This run uses the IHP SG13G2 PDK with a modified .lib file. The gates' delay, capacitance and power values were changed, so the results differ from those of the original IHP SG13G2. The other PDK files (.lef, .gds, wire RC) are unchanged.

### config.mk
export PLATFORM = ihp-sg13g2
export DESIGN_NAME = vram_arbiter
export DESIGN_NICKNAME = d
export VERILOG_FILES = /design/src/rtl/vram_pkg.sv /design/src/rtl/vram_wr_fifo.sv /design/src/rtl/vram_arbiter.sv
export SDC_FILE = /design/constraint.sdc
export NUM_CORES = 1
export LEC_CHECK = 0
export BUFFER_PORTS_ARGS = -buffer_cell sg13g2_buf_2
export CELL_PAD_IN_SITES_DETAIL_PLACEMENT = 0
export CELL_PAD_IN_SITES_GLOBAL_PLACEMENT = 1
export CORE_UTILIZATION = 25
export DETAILED_ROUTE_END_ITERATION = 10
export LIB_FILES = /design/modified/sg13g2_stdcell_typ_1p20V_25C.lib
export PLACE_DENSITY_LB_ADDON = 0.1
export SYNTH_ARGS = -nofsm -noshare
export SYNTH_HDL_FRONTEND = slang
export SYNTH_SLANG_ARGS = --single-unit
export TNS_END_PERCENT = 20
### constraint.sdc
create_clock -name ClkIn -period 1.9 [get_ports ClkIn]
set_input_delay 0.38 -clock ClkIn [delete_from_list [all_inputs] [get_ports ClkIn]]
set_output_delay 0.38 -clock ClkIn [all_outputs]
set_load 0.01 [all_outputs]
### src/rtl/vram_pkg.sv
// vram_pkg: shared state encoding, default access length and FIFO entry sizing for the VRAM arbiter.
package vram_pkg;
  localparam logic [1:0] StIdle = 2'd0;
  localparam logic [1:0] StRead = 2'd1;
  localparam logic [1:0] StWrite = 2'd2;
  localparam int DefAccCyc = 2;
  typedef enum logic [1:0] {Idle = StIdle, Read = StRead, Write = StWrite} vramState_t;
  function automatic int entryWidth(input int aw, input int dw);
    return aw + dw;
  endfunction
endpackage

### src/rtl/vram_wr_fifo.sv
// vram_wr_fifo: synchronous write-request FIFO; a push into a full FIFO is accepted only alongside a pop.
module vram_wr_fifo
  import vram_pkg::*;
#(
  parameter int FDEPTHLOG2 = 2,
  parameter int WIDTH = entryWidth(18, 8)
) (
  input  logic                  ClkIn,
  input  logic                  ResetNIn,
  input  logic                  PushIn,
  input  logic [WIDTH-1:0]      PushDataIn,
  input  logic                  PopIn,
  output logic [WIDTH-1:0]      HeadDataOut,
  output logic                  FullOut,
  output logic                  EmptyOut,
  output logic [FDEPTHLOG2:0]   CountOut
);
  localparam int Depth = 1 << FDEPTHLOG2;
  logic [WIDTH-1:0] mem [Depth];
  logic [FDEPTHLOG2-1:0] rdPtr, wrPtr;
  logic doPush, doPop;
  assign FullOut = CountOut == (FDEPTHLOG2+1)'(Depth);
  assign EmptyOut = CountOut == '0;
  assign doPop = PopIn && !EmptyOut;
  assign doPush = PushIn && (!FullOut || doPop);
  assign HeadDataOut = mem[rdPtr];
  always_ff @(posedge ClkIn) begin
    if (doPush) mem[wrPtr] <= PushDataIn;
  end
  always_ff @(posedge ClkIn) begin
    if (!ResetNIn) begin
      rdPtr <= '0;
      wrPtr <= '0;
      CountOut <= '0;
    end else begin
      if (doPush) wrPtr <= wrPtr + 1'b1;
      if (doPop) rdPtr <= rdPtr + 1'b1;
      CountOut <= CountOut + (FDEPTHLOG2+1)'(doPush) - (FDEPTHLOG2+1)'(doPop);
    end
  end
endmodule

### src/rtl/vram_arbiter.sv
// vram_arbiter: shares the single-port video SRAM between buffered command writes and scanout reads.
// Reads win the Idle grant unless the write FIFO is full; every access is followed by one Idle turnaround cycle.
module vram_arbiter
  import vram_pkg::*;
#(
  parameter int AWIDTH = 18,
  parameter int DWIDTH = 8,
  parameter int FDEPTHLOG2 = 2,
  parameter int ACCCYC = DefAccCyc
) (
  input  logic              ClkIn,
  input  logic              ResetNIn,
  input  logic              WrStrobeIn,
  input  logic [AWIDTH-1:0] WrAddrIn,
  input  logic [DWIDTH-1:0] WrDataIn,
  output logic              WrFullOut,
  output logic              WrOverflowOut,
  input  logic              RdReqIn,
  input  logic [AWIDTH-1:0] RdAddrIn,
  output logic              RdAckOut,
  output logic              RdValidOut,
  output logic [DWIDTH-1:0] RdDataOut,
  output logic [AWIDTH-1:0] SramAddrOut,
  output logic [DWIDTH-1:0] SramDataOut,
  output logic              SramDataOeOut,
  input  logic [DWIDTH-1:0] SramDataIn,
  output logic              SramWeNOut,
  output logic              SramOeNOut
);
  localparam int Ew = entryWidth(AWIDTH, DWIDTH);
  localparam int Cw = $clog2(ACCCYC);
  localparam int Depth = 1 << FDEPTHLOG2;
  vramState_t state;
  logic [Cw-1:0] accCnt;
  logic [Ew-1:0] headData;
  logic [FDEPTHLOG2:0] fifoCount;
  logic fifoEmpty, wrGrant, rdGrant, lastCyc, holdCyc, dropWr;
  // A full FIFO forces a write grant so a continuous scanout stream cannot starve the command link.
  assign wrGrant = state == Idle && !fifoEmpty && (fifoCount == (FDEPTHLOG2+1)'(Depth) || !RdReqIn);
  assign rdGrant = state == Idle && !wrGrant && RdReqIn;
  assign lastCyc = accCnt == Cw'(ACCCYC - 1);
  assign holdCyc = accCnt == Cw'(ACCCYC - 2);
  assign dropWr = WrStrobeIn && WrFullOut && !wrGrant;
  vram_wr_fifo #(
    .FDEPTHLOG2(FDEPTHLOG2),
    .WIDTH(Ew)
  ) wrFifo (
    .ClkIn(ClkIn),
    .ResetNIn(ResetNIn),
    .PushIn(WrStrobeIn),
    .PushDataIn({WrAddrIn, WrDataIn}),
    .PopIn(wrGrant),
    .HeadDataOut(headData),
    .FullOut(WrFullOut),
    .EmptyOut(fifoEmpty),
    .CountOut(fifoCount)
  );
  always_ff @(posedge ClkIn) begin
    if (!ResetNIn) begin
      state <= Idle;
      accCnt <= '0;
      SramWeNOut <= 1'b1;
      SramOeNOut <= 1'b1;
      SramDataOeOut <= 1'b0;
      SramAddrOut <= '0;
      SramDataOut <= '0;
      RdAckOut <= 1'b0;
      RdValidOut <= 1'b0;
      RdDataOut <= '0;
      WrOverflowOut <= 1'b0;
    end else begin
      RdAckOut <= 1'b0;
      RdValidOut <= 1'b0;
      if (dropWr) WrOverflowOut <= 1'b1;
      case (state)
        Idle: begin
          accCnt <= '0;
          if (wrGrant) begin
            state <= Write;
            {SramAddrOut, SramDataOut} <= headData;
            SramDataOeOut <= 1'b1;
            SramWeNOut <= 1'b0;
          end else if (rdGrant) begin
            state <= Read;
            SramAddrOut <= RdAddrIn;
            SramOeNOut <= 1'b0;
            RdAckOut <= 1'b1;
          end
        end
        Read: begin
          accCnt <= accCnt + 1'b1;
          if (lastCyc) begin
            state <= Idle;
            SramOeNOut <= 1'b1;
            RdDataOut <= SramDataIn;
            RdValidOut <= 1'b1;
          end
        end
        Write: begin
          accCnt <= accCnt + 1'b1;
          // WeN rises one cycle early so address and data are held across its rising edge.
          if (holdCyc) SramWeNOut <= 1'b1;
          if (lastCyc) begin
            state <= Idle;
            SramDataOeOut <= 1'b0;
          end
        end
        default: state <= Idle;
      endcase
    end
  end
endmodule

### ihp-sg13g2_excerpts/config.mk
# From ihp-sg13g2/config.mk (excerpt)
# The design's config.mk overrides what is set with ?=.
export DONT_USE_CELLS += \
sg13g2_lgcp_1 \
sg13g2_sighold \
sg13g2_slgcp_1 \
sg13g2_dfrbp_2
export MIN_ROUTING_LAYER    ?= Metal2
export MAX_ROUTING_LAYER    ?= Metal5
### ihp-sg13g2_excerpts/tech.lef
# From ihp-sg13g2/lef/sg13g2_tech.lef (excerpt)
LAYER Metal1
  TYPE ROUTING ;
  DIRECTION HORIZONTAL ;
  PITCH 0.42 ;
  WIDTH 0.16 ;
END Metal1
LAYER Metal2
  TYPE ROUTING ;
  DIRECTION VERTICAL ;
  PITCH 0.48 ;
  WIDTH 0.20 ;
END Metal2
LAYER Metal3
  TYPE ROUTING ;
  DIRECTION HORIZONTAL ;
  PITCH 0.42 ;
  WIDTH 0.20 ;
END Metal3
LAYER Metal4
  TYPE ROUTING ;
  DIRECTION VERTICAL ;
  PITCH 0.48 ;
  WIDTH 0.20 ;
END Metal4
LAYER Metal5
  TYPE ROUTING ;
  DIRECTION HORIZONTAL ;
  PITCH 0.42 ;
  WIDTH 0.20 ;
END Metal5
# From ihp-sg13g2/lef/sg13g2_stdcell.lef (excerpt)
SITE CoreSite
  CLASS CORE ;
  SIZE 0.48 BY 3.78 ;
END CoreSite
### ihp-sg13g2_excerpts/setRC.tcl
# From ihp-sg13g2/setRC.tcl (excerpt)
# Resistance in kohm and capacitance in pF, per um of wire. Final timing uses extracted values instead.
set_layer_rc -layer Metal2 -resistance 2.53519E-03 -capacitance 1.69121E-04
set_layer_rc -layer Metal3 -resistance 1.54329E-03 -capacitance 1.82832E-04
set_layer_rc -layer Metal4 -resistance 6.31424E-04 -capacitance 1.66454E-04
set_layer_rc -layer Metal5 -resistance 6.84051E-04 -capacitance 8.57431E-05
set_wire_rc -signal -resistance 2.07259E-03 -capacitance 1.73072E-04
set_wire_rc -clock -resistance 2.48603E-03 -capacitance 1.44812E-04
### ihp-sg13g2_excerpts/modified/cells.lib
/* modified .lib (not the original values) */
/* An excerpt, not the whole library; the values are the modified ones that the flow read. It holds,
   for a selection of cell families, the type with the most instances after synthesis. Some cells of
   the worst setup path after layout are included. Delay tables are given for some arcs of that
   path, cut to the rows and columns near its slews and loads. Of an arc's conditions, only those
   that set its delay on the path are kept. Further tables are examples, with their first few index
   points only. Everything else is left out. */
/* /design/modified/sg13g2_stdcell_typ_1p20V_25C.lib (modified) */
library (sg13g2_stdcell_typ_1p20V_25C) {
  delay_model : table_lookup;
  capacitive_load_unit (1,pf);
  leakage_power_unit : "1pW";
  time_unit : "1ns";
  voltage_unit : "1V";
  nom_voltage : 1.2;
  power_lut_template (POWER_7x7ds1) {
    variable_1 : input_transition_time;
    variable_2 : total_output_net_capacitance;
  }
  lu_table_template (TIMING_DELAY_7x7ds1) {
    variable_1 : input_net_transition;
    variable_2 : total_output_net_capacitance;
  }
  power_lut_template (passive_POWER_7x1ds1) {
    variable_1 : input_transition_time;
  }
  cell (sg13g2_a21oi_1) {
    area : 9.072;
    cell_leakage_power : 164.847;
    pin (Y) {
      direction : "output";
      function : "!((A1*A2)+B1)";
      max_capacitance : 0.3;
      timing () {
        related_pin : "A1";
        timing_sense : negative_unate;
        timing_type : combinational;
        cell_rise (TIMING_DELAY_7x7ds1) {
          index_1 ("0.0186, 0.0966");
          index_2 ("0.001, 0.0234");
          values ( \
            "0.0436265, 0.166194", \
            "0.0675625, 0.196381" \
          );
        }
      }
      internal_power () {
        related_pin : "B1";
        rise_power (POWER_7x7ds1) {
          index_1 ("0.0186, 0.0966, 0.174");
          index_2 ("0.001, 0.0234, 0.039");
          values ( \
            "0.00174178, 0.0020893, 0.00205724", \
            "0.00169561, 0.00189601, 0.00193331", \
            "0.00181521, 0.00183655, 0.00188277" \
          );
        }
      }
    }
    pin (A1) {
      direction : "input";
      capacitance : 0.00313448;
    }
    pin (A2) {
      direction : "input";
      capacitance : 0.00317147;
    }
    pin (B1) {
      direction : "input";
      capacitance : 0.00299342;
    }
  }
  cell (sg13g2_and2_1) {
    area : 9.072;
    cell_leakage_power : 141.738;
    pin (X) {
      direction : "output";
      function : "(A*B)";
      max_capacitance : 0.3;
      timing () {
        related_pin : "A";
        timing_sense : positive_unate;
        timing_type : combinational;
        cell_rise (TIMING_DELAY_7x7ds1) {
          index_1 ("0.0186, 0.0966");
          index_2 ("0.001, 0.0234, 0.039");
          values ( \
            "0.053038, 0.108066, 0.143028", \
            "0.0787898, 0.134596, 0.169498" \
          );
        }
      }
    }
    pin (A) {
      direction : "input";
      capacitance : 0.00325448;
    }
    pin (B) {
      direction : "input";
      capacitance : 0.00324623;
    }
  }
  cell (sg13g2_buf_1) {
    area : 7.2576;
    cell_leakage_power : 84.9441;
    pin (X) {
      direction : "output";
      function : "A";
      max_capacitance : 0.3;
      timing () {
        related_pin : "A";
        timing_sense : positive_unate;
        timing_type : combinational;
        cell_rise (TIMING_DELAY_7x7ds1) {
          index_1 ("0.174, 0.3294");
          index_2 ("0.0234, 0.039, 0.0648");
          values ( \
            "0.181026, 0.227204, 0.303456", \
            "0.214866, 0.260957, 0.336865" \
          );
        }
      }
    }
    pin (A) {
      direction : "input";
      capacitance : 0.00314611;
    }
  }
  cell (sg13g2_dfrbpq_1) {
    area : 48.9888;
    cell_leakage_power : 439.044;
    pin (Q) {
      direction : "output";
      function : "IQ";
      max_capacitance : 0.3;
      timing () {
        related_pin : "CLK";
        timing_sense : non_unate;
        timing_type : rising_edge;
        cell_fall (TIMING_DELAY_7x7ds1) {
          index_1 ("0.0186, 0.0966, 0.174");
          index_2 ("0.0234, 0.039, 0.0648");
          values ( \
            "0.152656, 0.177924, 0.219627", \
            "0.180203, 0.20557, 0.247252", \
            "0.198638, 0.223978, 0.265646" \
          );
        }
      }
    }
    pin (CLK) {
      direction : "input";
      capacitance : 0.00357289;
      internal_power () {
        rise_power (passive_POWER_7x1ds1) {
          index_1 ("0.0186, 0.0966, 0.174");
          values ( \
            "0.0162388, 0.0156709, 0.0157097" \
          );
        }
      }
    }
    pin (D) {
      direction : "input";
      capacitance : 0.00183131;
    }
    pin (RESET_B) {
      direction : "input";
      capacitance : 0.00656179;
    }
    ff (IQ,IQN) {
      clear : "RESET_B'";
      clocked_on : "CLK";
      next_state : "D";
    }
  }
  cell (sg13g2_inv_1) {
    area : 5.4432;
    cell_leakage_power : 50.4026;
    pin (Y) {
      direction : "output";
      function : "!(A)";
      max_capacitance : 0.3;
      timing () {
        related_pin : "A";
        timing_sense : negative_unate;
        timing_type : combinational;
        cell_rise (TIMING_DELAY_7x7ds1) {
          index_1 ("0.0186, 0.0966");
          index_2 ("0.001, 0.0234, 0.039");
          values ( \
            "0.0121332, 0.0500892, 0.0756008", \
            "0.0235017, 0.0751536, 0.101682" \
          );
        }
      }
    }
    pin (A) {
      direction : "input";
      capacitance : 0.00283878;
    }
  }
  cell (sg13g2_mux2_1) {
    area : 18.144;
    cell_leakage_power : 266.046;
    pin (X) {
      direction : "output";
      function : "(!S*A0)+(S*A1)";
      max_capacitance : 0.3;
      timing () {
        related_pin : "S";
        timing_sense : negative_unate;
        timing_type : combinational;
        when : "(A0 * !A1)";
        cell_fall (TIMING_DELAY_7x7ds1) {
          index_1 ("0.0966, 0.174, 0.3294");
          index_2 ("0.001, 0.0234");
          values ( \
            "0.166832, 0.230857", \
            "0.187468, 0.251378", \
            "0.217069, 0.28107" \
          );
        }
      }
      internal_power () {
        related_pin : "S";
        rise_power (POWER_7x7ds1) {
          index_1 ("0.0186, 0.0966, 0.174");
          index_2 ("0.001, 0.0234, 0.039");
          values ( \
            "0.00862293, 0.0089845, 0.00901063", \
            "0.00853616, 0.00887939, 0.00893487", \
            "0.00850652, 0.00878249, 0.00884101" \
          );
        }
      }
    }
    pin (A0) {
      direction : "input";
      capacitance : 0.00328105;
    }
    pin (A1) {
      direction : "input";
      capacitance : 0.00340384;
    }
    pin (S) {
      direction : "input";
      capacitance : 0.00595937;
    }
  }
  cell (sg13g2_nand2_1) {
    area : 7.2576;
    cell_leakage_power : 82.0581;
    pin (Y) {
      direction : "output";
      function : "!(A*B)";
      max_capacitance : 0.3;
    }
    pin (A) {
      direction : "input";
      capacitance : 0.00343426;
    }
    pin (B) {
      direction : "input";
      capacitance : 0.00354396;
    }
  }
  cell (sg13g2_nand3_1) {
    area : 9.072;
    pin (Y) {
      direction : "output";
      function : "!(A*B*C)";
      max_capacitance : 0.3;
      timing () {
        related_pin : "C";
        timing_sense : negative_unate;
        timing_type : combinational;
        cell_rise (TIMING_DELAY_7x7ds1) {
          index_1 ("0.0186, 0.0966, 0.174");
          index_2 ("0.001, 0.0234");
          values ( \
            "0.0348391, 0.106442", \
            "0.0685465, 0.154947", \
            "0.0880005, 0.19447" \
          );
        }
      }
    }
    pin (A) {
      direction : "input";
      capacitance : 0.00342693;
    }
    pin (B) {
      direction : "input";
      capacitance : 0.00358129;
    }
    pin (C) {
      direction : "input";
      capacitance : 0.00354521;
    }
  }
  cell (sg13g2_nor2_1) {
    area : 7.2576;
    cell_leakage_power : 87.8989;
    pin (Y) {
      direction : "output";
      function : "!(A+B)";
      max_capacitance : 0.3;
      timing () {
        related_pin : "A";
        timing_sense : negative_unate;
        timing_type : combinational;
        cell_rise (TIMING_DELAY_7x7ds1) {
          index_1 ("0.0186, 0.0966");
          index_2 ("0.001, 0.0234");
          values ( \
            "0.0369142, 0.152167", \
            "0.0577373, 0.179555" \
          );
        }
      }
    }
    pin (A) {
      direction : "input";
      capacitance : 0.00395288;
    }
    pin (B) {
      direction : "input";
      capacitance : 0.00379478;
    }
  }
  cell (sg13g2_o21ai_1) {
    area : 9.072;
    cell_leakage_power : 135.505;
    pin (Y) {
      direction : "output";
      function : "!((A1+A2)*B1)";
      max_capacitance : 0.3;
      timing () {
        related_pin : "A1";
        timing_sense : negative_unate;
        timing_type : combinational;
        cell_rise (TIMING_DELAY_7x7ds1) {
          index_1 ("0.0186, 0.0966, 0.174");
          index_2 ("0.001, 0.0234, 0.039");
          values ( \
            "0.0715204, 0.239281, 0.354153", \
            "0.102023, 0.273954, 0.389129", \
            "0.121856, 0.303629, 0.419225" \
          );
        }
      }
    }
    pin (A1) {
      direction : "input";
      capacitance : 0.00316926;
    }
    pin (A2) {
      direction : "input";
      capacitance : 0.00314016;
    }
    pin (B1) {
      direction : "input";
      capacitance : 0.00301705;
    }
  }
  cell (sg13g2_or2_1) {
    area : 9.072;
    pin (X) {
      direction : "output";
      function : "(A+B)";
      max_capacitance : 0.3;
      timing () {
        related_pin : "B";
        timing_sense : positive_unate;
        timing_type : combinational;
        cell_rise (TIMING_DELAY_7x7ds1) {
          index_1 ("0.0966, 0.174, 0.3294");
          index_2 ("0.0648, 0.108");
          values ( \
            "0.21966, 0.317649", \
            "0.237517, 0.335487", \
            "0.264341, 0.362071" \
          );
        }
      }
    }
    pin (A) {
      direction : "input";
      capacitance : 0.00318469;
    }
    pin (B) {
      direction : "input";
      capacitance : 0.00296328;
    }
  }
  cell (sg13g2_or3_1) {
    area : 12.7008;
    cell_leakage_power : 180.446;
    pin (X) {
      direction : "output";
      function : "(A+B+C)";
      max_capacitance : 0.3;
    }
    pin (A) {
      direction : "input";
      capacitance : 0.00334656;
    }
    pin (B) {
      direction : "input";
      capacitance : 0.00326064;
    }
    pin (C) {
      direction : "input";
      capacitance : 0.00309997;
    }
  }
  cell (sg13g2_tiehi) {
    area : 7.2576;
    cell_leakage_power : 62.1307;
    pin (L_HI) {
      direction : "output";
      function : "1";
    }
  }
  cell (sg13g2_xnor2_1) {
    area : 14.5152;
    cell_leakage_power : 153.866;
    pin (Y) {
      direction : "output";
      function : "!(A^B)";
      max_capacitance : 0.3;
      timing () {
        related_pin : "A";
        timing_sense : non_unate;
        timing_type : combinational;
        cell_rise (TIMING_DELAY_7x7ds1) {
          index_1 ("0.0186, 0.0966, 0.174");
          index_2 ("0.001, 0.0234");
          values ( \
            "0.0467806, 0.160317", \
            "0.0704665, 0.187981", \
            "0.0851806, 0.211876" \
          );
        }
      }
    }
    pin (A) {
      direction : "input";
      capacitance : 0.00747698;
    }
    pin (B) {
      direction : "input";
      capacitance : 0.00676745;
    }
  }
}
(results with the modified .lib)
# The excerpt's cells in the synthesized netlist
[synth_cells_by_type]
columns = ["lib_cell", "count", "total_area_um2"]
rows = [
  ["dfrbpq_1", 156, 7642.3],
  ["mux2_1", 113, 2050.3],
  ["a21oi_1", 36, 326.6],
  ["o21ai_1", 23, 208.7],
  ["nand2_1", 23, 166.9],
  ["buf_1", 18, 130.6],
  ["nor2_1", 14, 101.6],
  ["and2_1", 11, 99.8],
  ["nand3_1", 7, 63.5],
  ["xnor2_1", 4, 58.1],
  ["inv_1", 4, 21.8],
  ["or3_1", 3, 38.1],
  ["or2_1", 3, 27.2],
  ["tiehi", 1, 7.3],
  ["other types (14)", 79, 1813.7],
  ["total", 495, 12756.4],
]

# Slew, load and delay along the final worst setup path
# With extracted wires. A load is pins plus wire; the timer also models wire resistance, so a delay can differ from the table's value at that load.
[layout_path_start]
path_kind = "register -> register"
launch_clk_at_ns = 0.4583
[layout_arcs]
columns = ["lib_cell", "arc", "edges", "input_wire_delay_ns", "input_transition_ns", "output_load_pF", "cell_delay_ns"]
rows = [
  ["dfrbpq_1", "CLK->Q", "rise->fall", 0.0000, 0.0290, 0.0350, 0.1748],
  ["nor2_1", "A->Y", "fall->rise", 0.0005, 0.0822, 0.0182, 0.1463],
  ["nand3_1", "B->Y", "rise->fall", 0.0001, 0.1483, 0.0145, 0.2030],
  ["nand3_1", "C->Y", "fall->rise", 0.0002, 0.1652, 0.0112, 0.1332],
  ["or2_1", "B->X", "rise->rise", 0.0002, 0.0974, 0.0726, 0.2362],
  ["buf_1", "A->X", "rise->rise", 0.0006, 0.2438, 0.0643, 0.3160],
  ["mux2_1", "S->X", "rise->fall", 0.0017, 0.2821, 0.0054, 0.2206],
]
[layout_path_end]
t_arrival_ns = 1.8918
required_ns = 2.2599
setup_slack_ns = 0.3681

(results with the modified .lib)
==> out/metrics.yaml <==
cellPowerDensity_nw_per_um2: 923
wire_per_inst_um: 31.6
floorplan.initialDensity_pct: 25.4
die_area_um2: 68100
period_needed_ns: 1.53
drive_above_1_share_pct: 19.7
hold_path_class: "in -> reg"
crit_path_end_kind: "flop"
grt_max_degree: 17
first_pass_iters: 4
dieHeight_um: 261
setup_viol: 0
cts_max_path_buffers: 3
via_per_inst: 5.46
rsz0062_at_grt: "no"
num_vias: 4438
core_area_um2: 50300
antenna_found_initial: 0
drc_errors: 0
diodes: 0
hold_viol_final: 0
area_delta_synth_final_pct: 26.3
ir_drop_uv: 15900
synth_area_um2: 12800
pre_cts_ws_ns: 0.344
clk_pin_slew_ns: 0.03
maxCapViolCount: 0
cts_hold_buf: 0
grt_pass1_wl_mm: 38.9
num_rows: 59
metal3_length_mm: 13.1
dr.first_iter.drc_count: 92
layout_common_cells: "dfrbpq_1, tiehi, mux2_1, buf_2, buf_1"
cts_root_buffer: "buf_8"
metal2_length_mm: 12.6
wirelength_mm: 25.7
finalCoreUtilization_pct: 32.0
yosys.area.top_type: "dfrbpq_1"
synth_top_area_share_pct: 59.9
arrival_ns: 1.89
tap_cells: 0
post-route-period-util_pct: 80.6
critPathLaunchType: "flop"
postRouteAntennaNets: 0
pin_count: 97
fin_ws_ns: 0.368
cts_resized: 0
cts_max_level: 5
finalSetupTns_ns: 0
violations: "max-fanout violations"
worst_pin_slew_ns: 0.493
track_usage_pct: 5.16
clk_latency_ns: 0.47
hpwlAfterDp_mm: 19.3
netlist_top_cells_area: "dfrbpq_1, mux2_1, mux4_1"
syn_avg_cell_area_um2: 25.8
grt_pass1_vias: 5125
crit_type: "reg -> reg"
ys_types: 28
cts_tree: "built"
die_w_um: 261
io_buffers: 96
clock-sinks: 156
routed-wl-metal4_um: 67
max_freq_mhz: 653
maxSlewViolCount: 0
fillers: 3219
slew_headroom_pct: 80.3
whs_ns: 0.124
synth-seq-area-share_pct: 59.9
p_leak_uw: 2.37
gp_congestion: 0.509
cts_buffers: 49
skew_ns: 0.0220
layout.nets: 867
postCtsSetupBuffers: 0
ys_warn_count: 1
grt_overflow: 0
drv_fanout: 1
cp.required_ns: 2.26
crit_fanout: 8
ys_ff_latch: 156
netlist_instances: 495
status: "finished, violations left"
-- layout make-up --
class | count | area (um^2) | share of cell area [%]
timing repair buffer | 148 | 1280 | 7.97
multi-input combinational | 296 | 4490 | 27.9
tie | 156 | 1130 | 7.03
inverter | 4 | 21.8 | 0.135
sequential | 156 | 7640 | 47.4
clock buffer | 53 | 1540 | 9.56
-- path summary, 6_finish.rpt --
path	cells after the start	slack [ns]	to	start
worst max-delay path	6	0.37	wrFifo.mem[1][20]	wrFifo.CountOut[0]
worst max register to register	6	0.37	wrFifo.mem[1][20]	wrFifo.CountOut[0]
worst min-delay path	2	0.12	wrFifo.mem[3][25]	WrAddrIn[17]
worst min register to register	2	0.22	WrOverflowOut	WrOverflowOut
-- synthesized netlist by cell type (all sizes together) --
cell type  count
and2          11
or3            3
a22oi         18
nand2b         2
nor2          14
nand4          1
a221oi         1
nand3          7
tiehi          1
nand3b         2
o21ai         23
xor2           2
buf           38
or2            3
xnor2          4
nor3           5
inv            4
dfrbpq       156
nand2         23
a21oi         36
nor2b          1
and3           1
mux4          26
mux2         113
-- power by group --
part	switching [uW]	internal (uW)
sequential	429	8490
combinational	1130	1090
clock	1410	2330
-- sequential cells by signal, summed over array words and instances, names as in the netlist, named ones only --
register,flops
wrFifo.CountOut,3
wrFifo.rdPtr,2
SramDataOeOut,1
SramDataOut,8
WrOverflowOut,1
RdValidOut,1
state,2
SramOeNOut,1
SramAddrOut,18
RdAckOut,1
wrFifo.wrPtr,2
wrFifo.mem,104
accCnt,1
SramWeNOut,1
RdDataOut,8
-- routing by layer --
metal | share of wire (%) | vias to the layer above | GRT usage [%]
Metal5 | 0 | - | 0
Metal4 | 0.26 | 0 | 0
Metal1 | - | 2438 | -
Metal2 | 49 | 1988 | 11.1
Metal3 | 51 | 12 | 9.62
-- worst max-delay path, cell delays in order (launching register included) --
cell and delay (ns):
dfrbpq_1 0.17, nor2_1 0.15, nand3_1 0.20, nand3_1 0.13, or2_1 0.24, buf_1 0.32, mux2_1 0.22
-- per-stage QoR --
step / power [uW] / std cells / instance area (um^2)
6_report: 14900 / 813 / 16100
5_1_grt: 15500 / 813 / 16100
4_1_cts: 15100 / 813 / 16100
3_5_place_dp: 11300 / 760 / 14600
3_3_place_gp: 11200 / 760 / 14600
2_1_floorplan: 10500 / 650 / 13900
-- logic make-up after synthesis --
kind of cell	count (synthesis)	share of synthesized area, %
muxes	139	23.8
other	1	0.0569
DFF	156	59.9
xor gates and xnor gates	6	0.683
buffers and inverters	42	4.82
and+or+nand+nor	73	4.85
AOI/OAI and AO/OA	78	5.84
No activity file was read; power rests on OpenSTA's default activity.
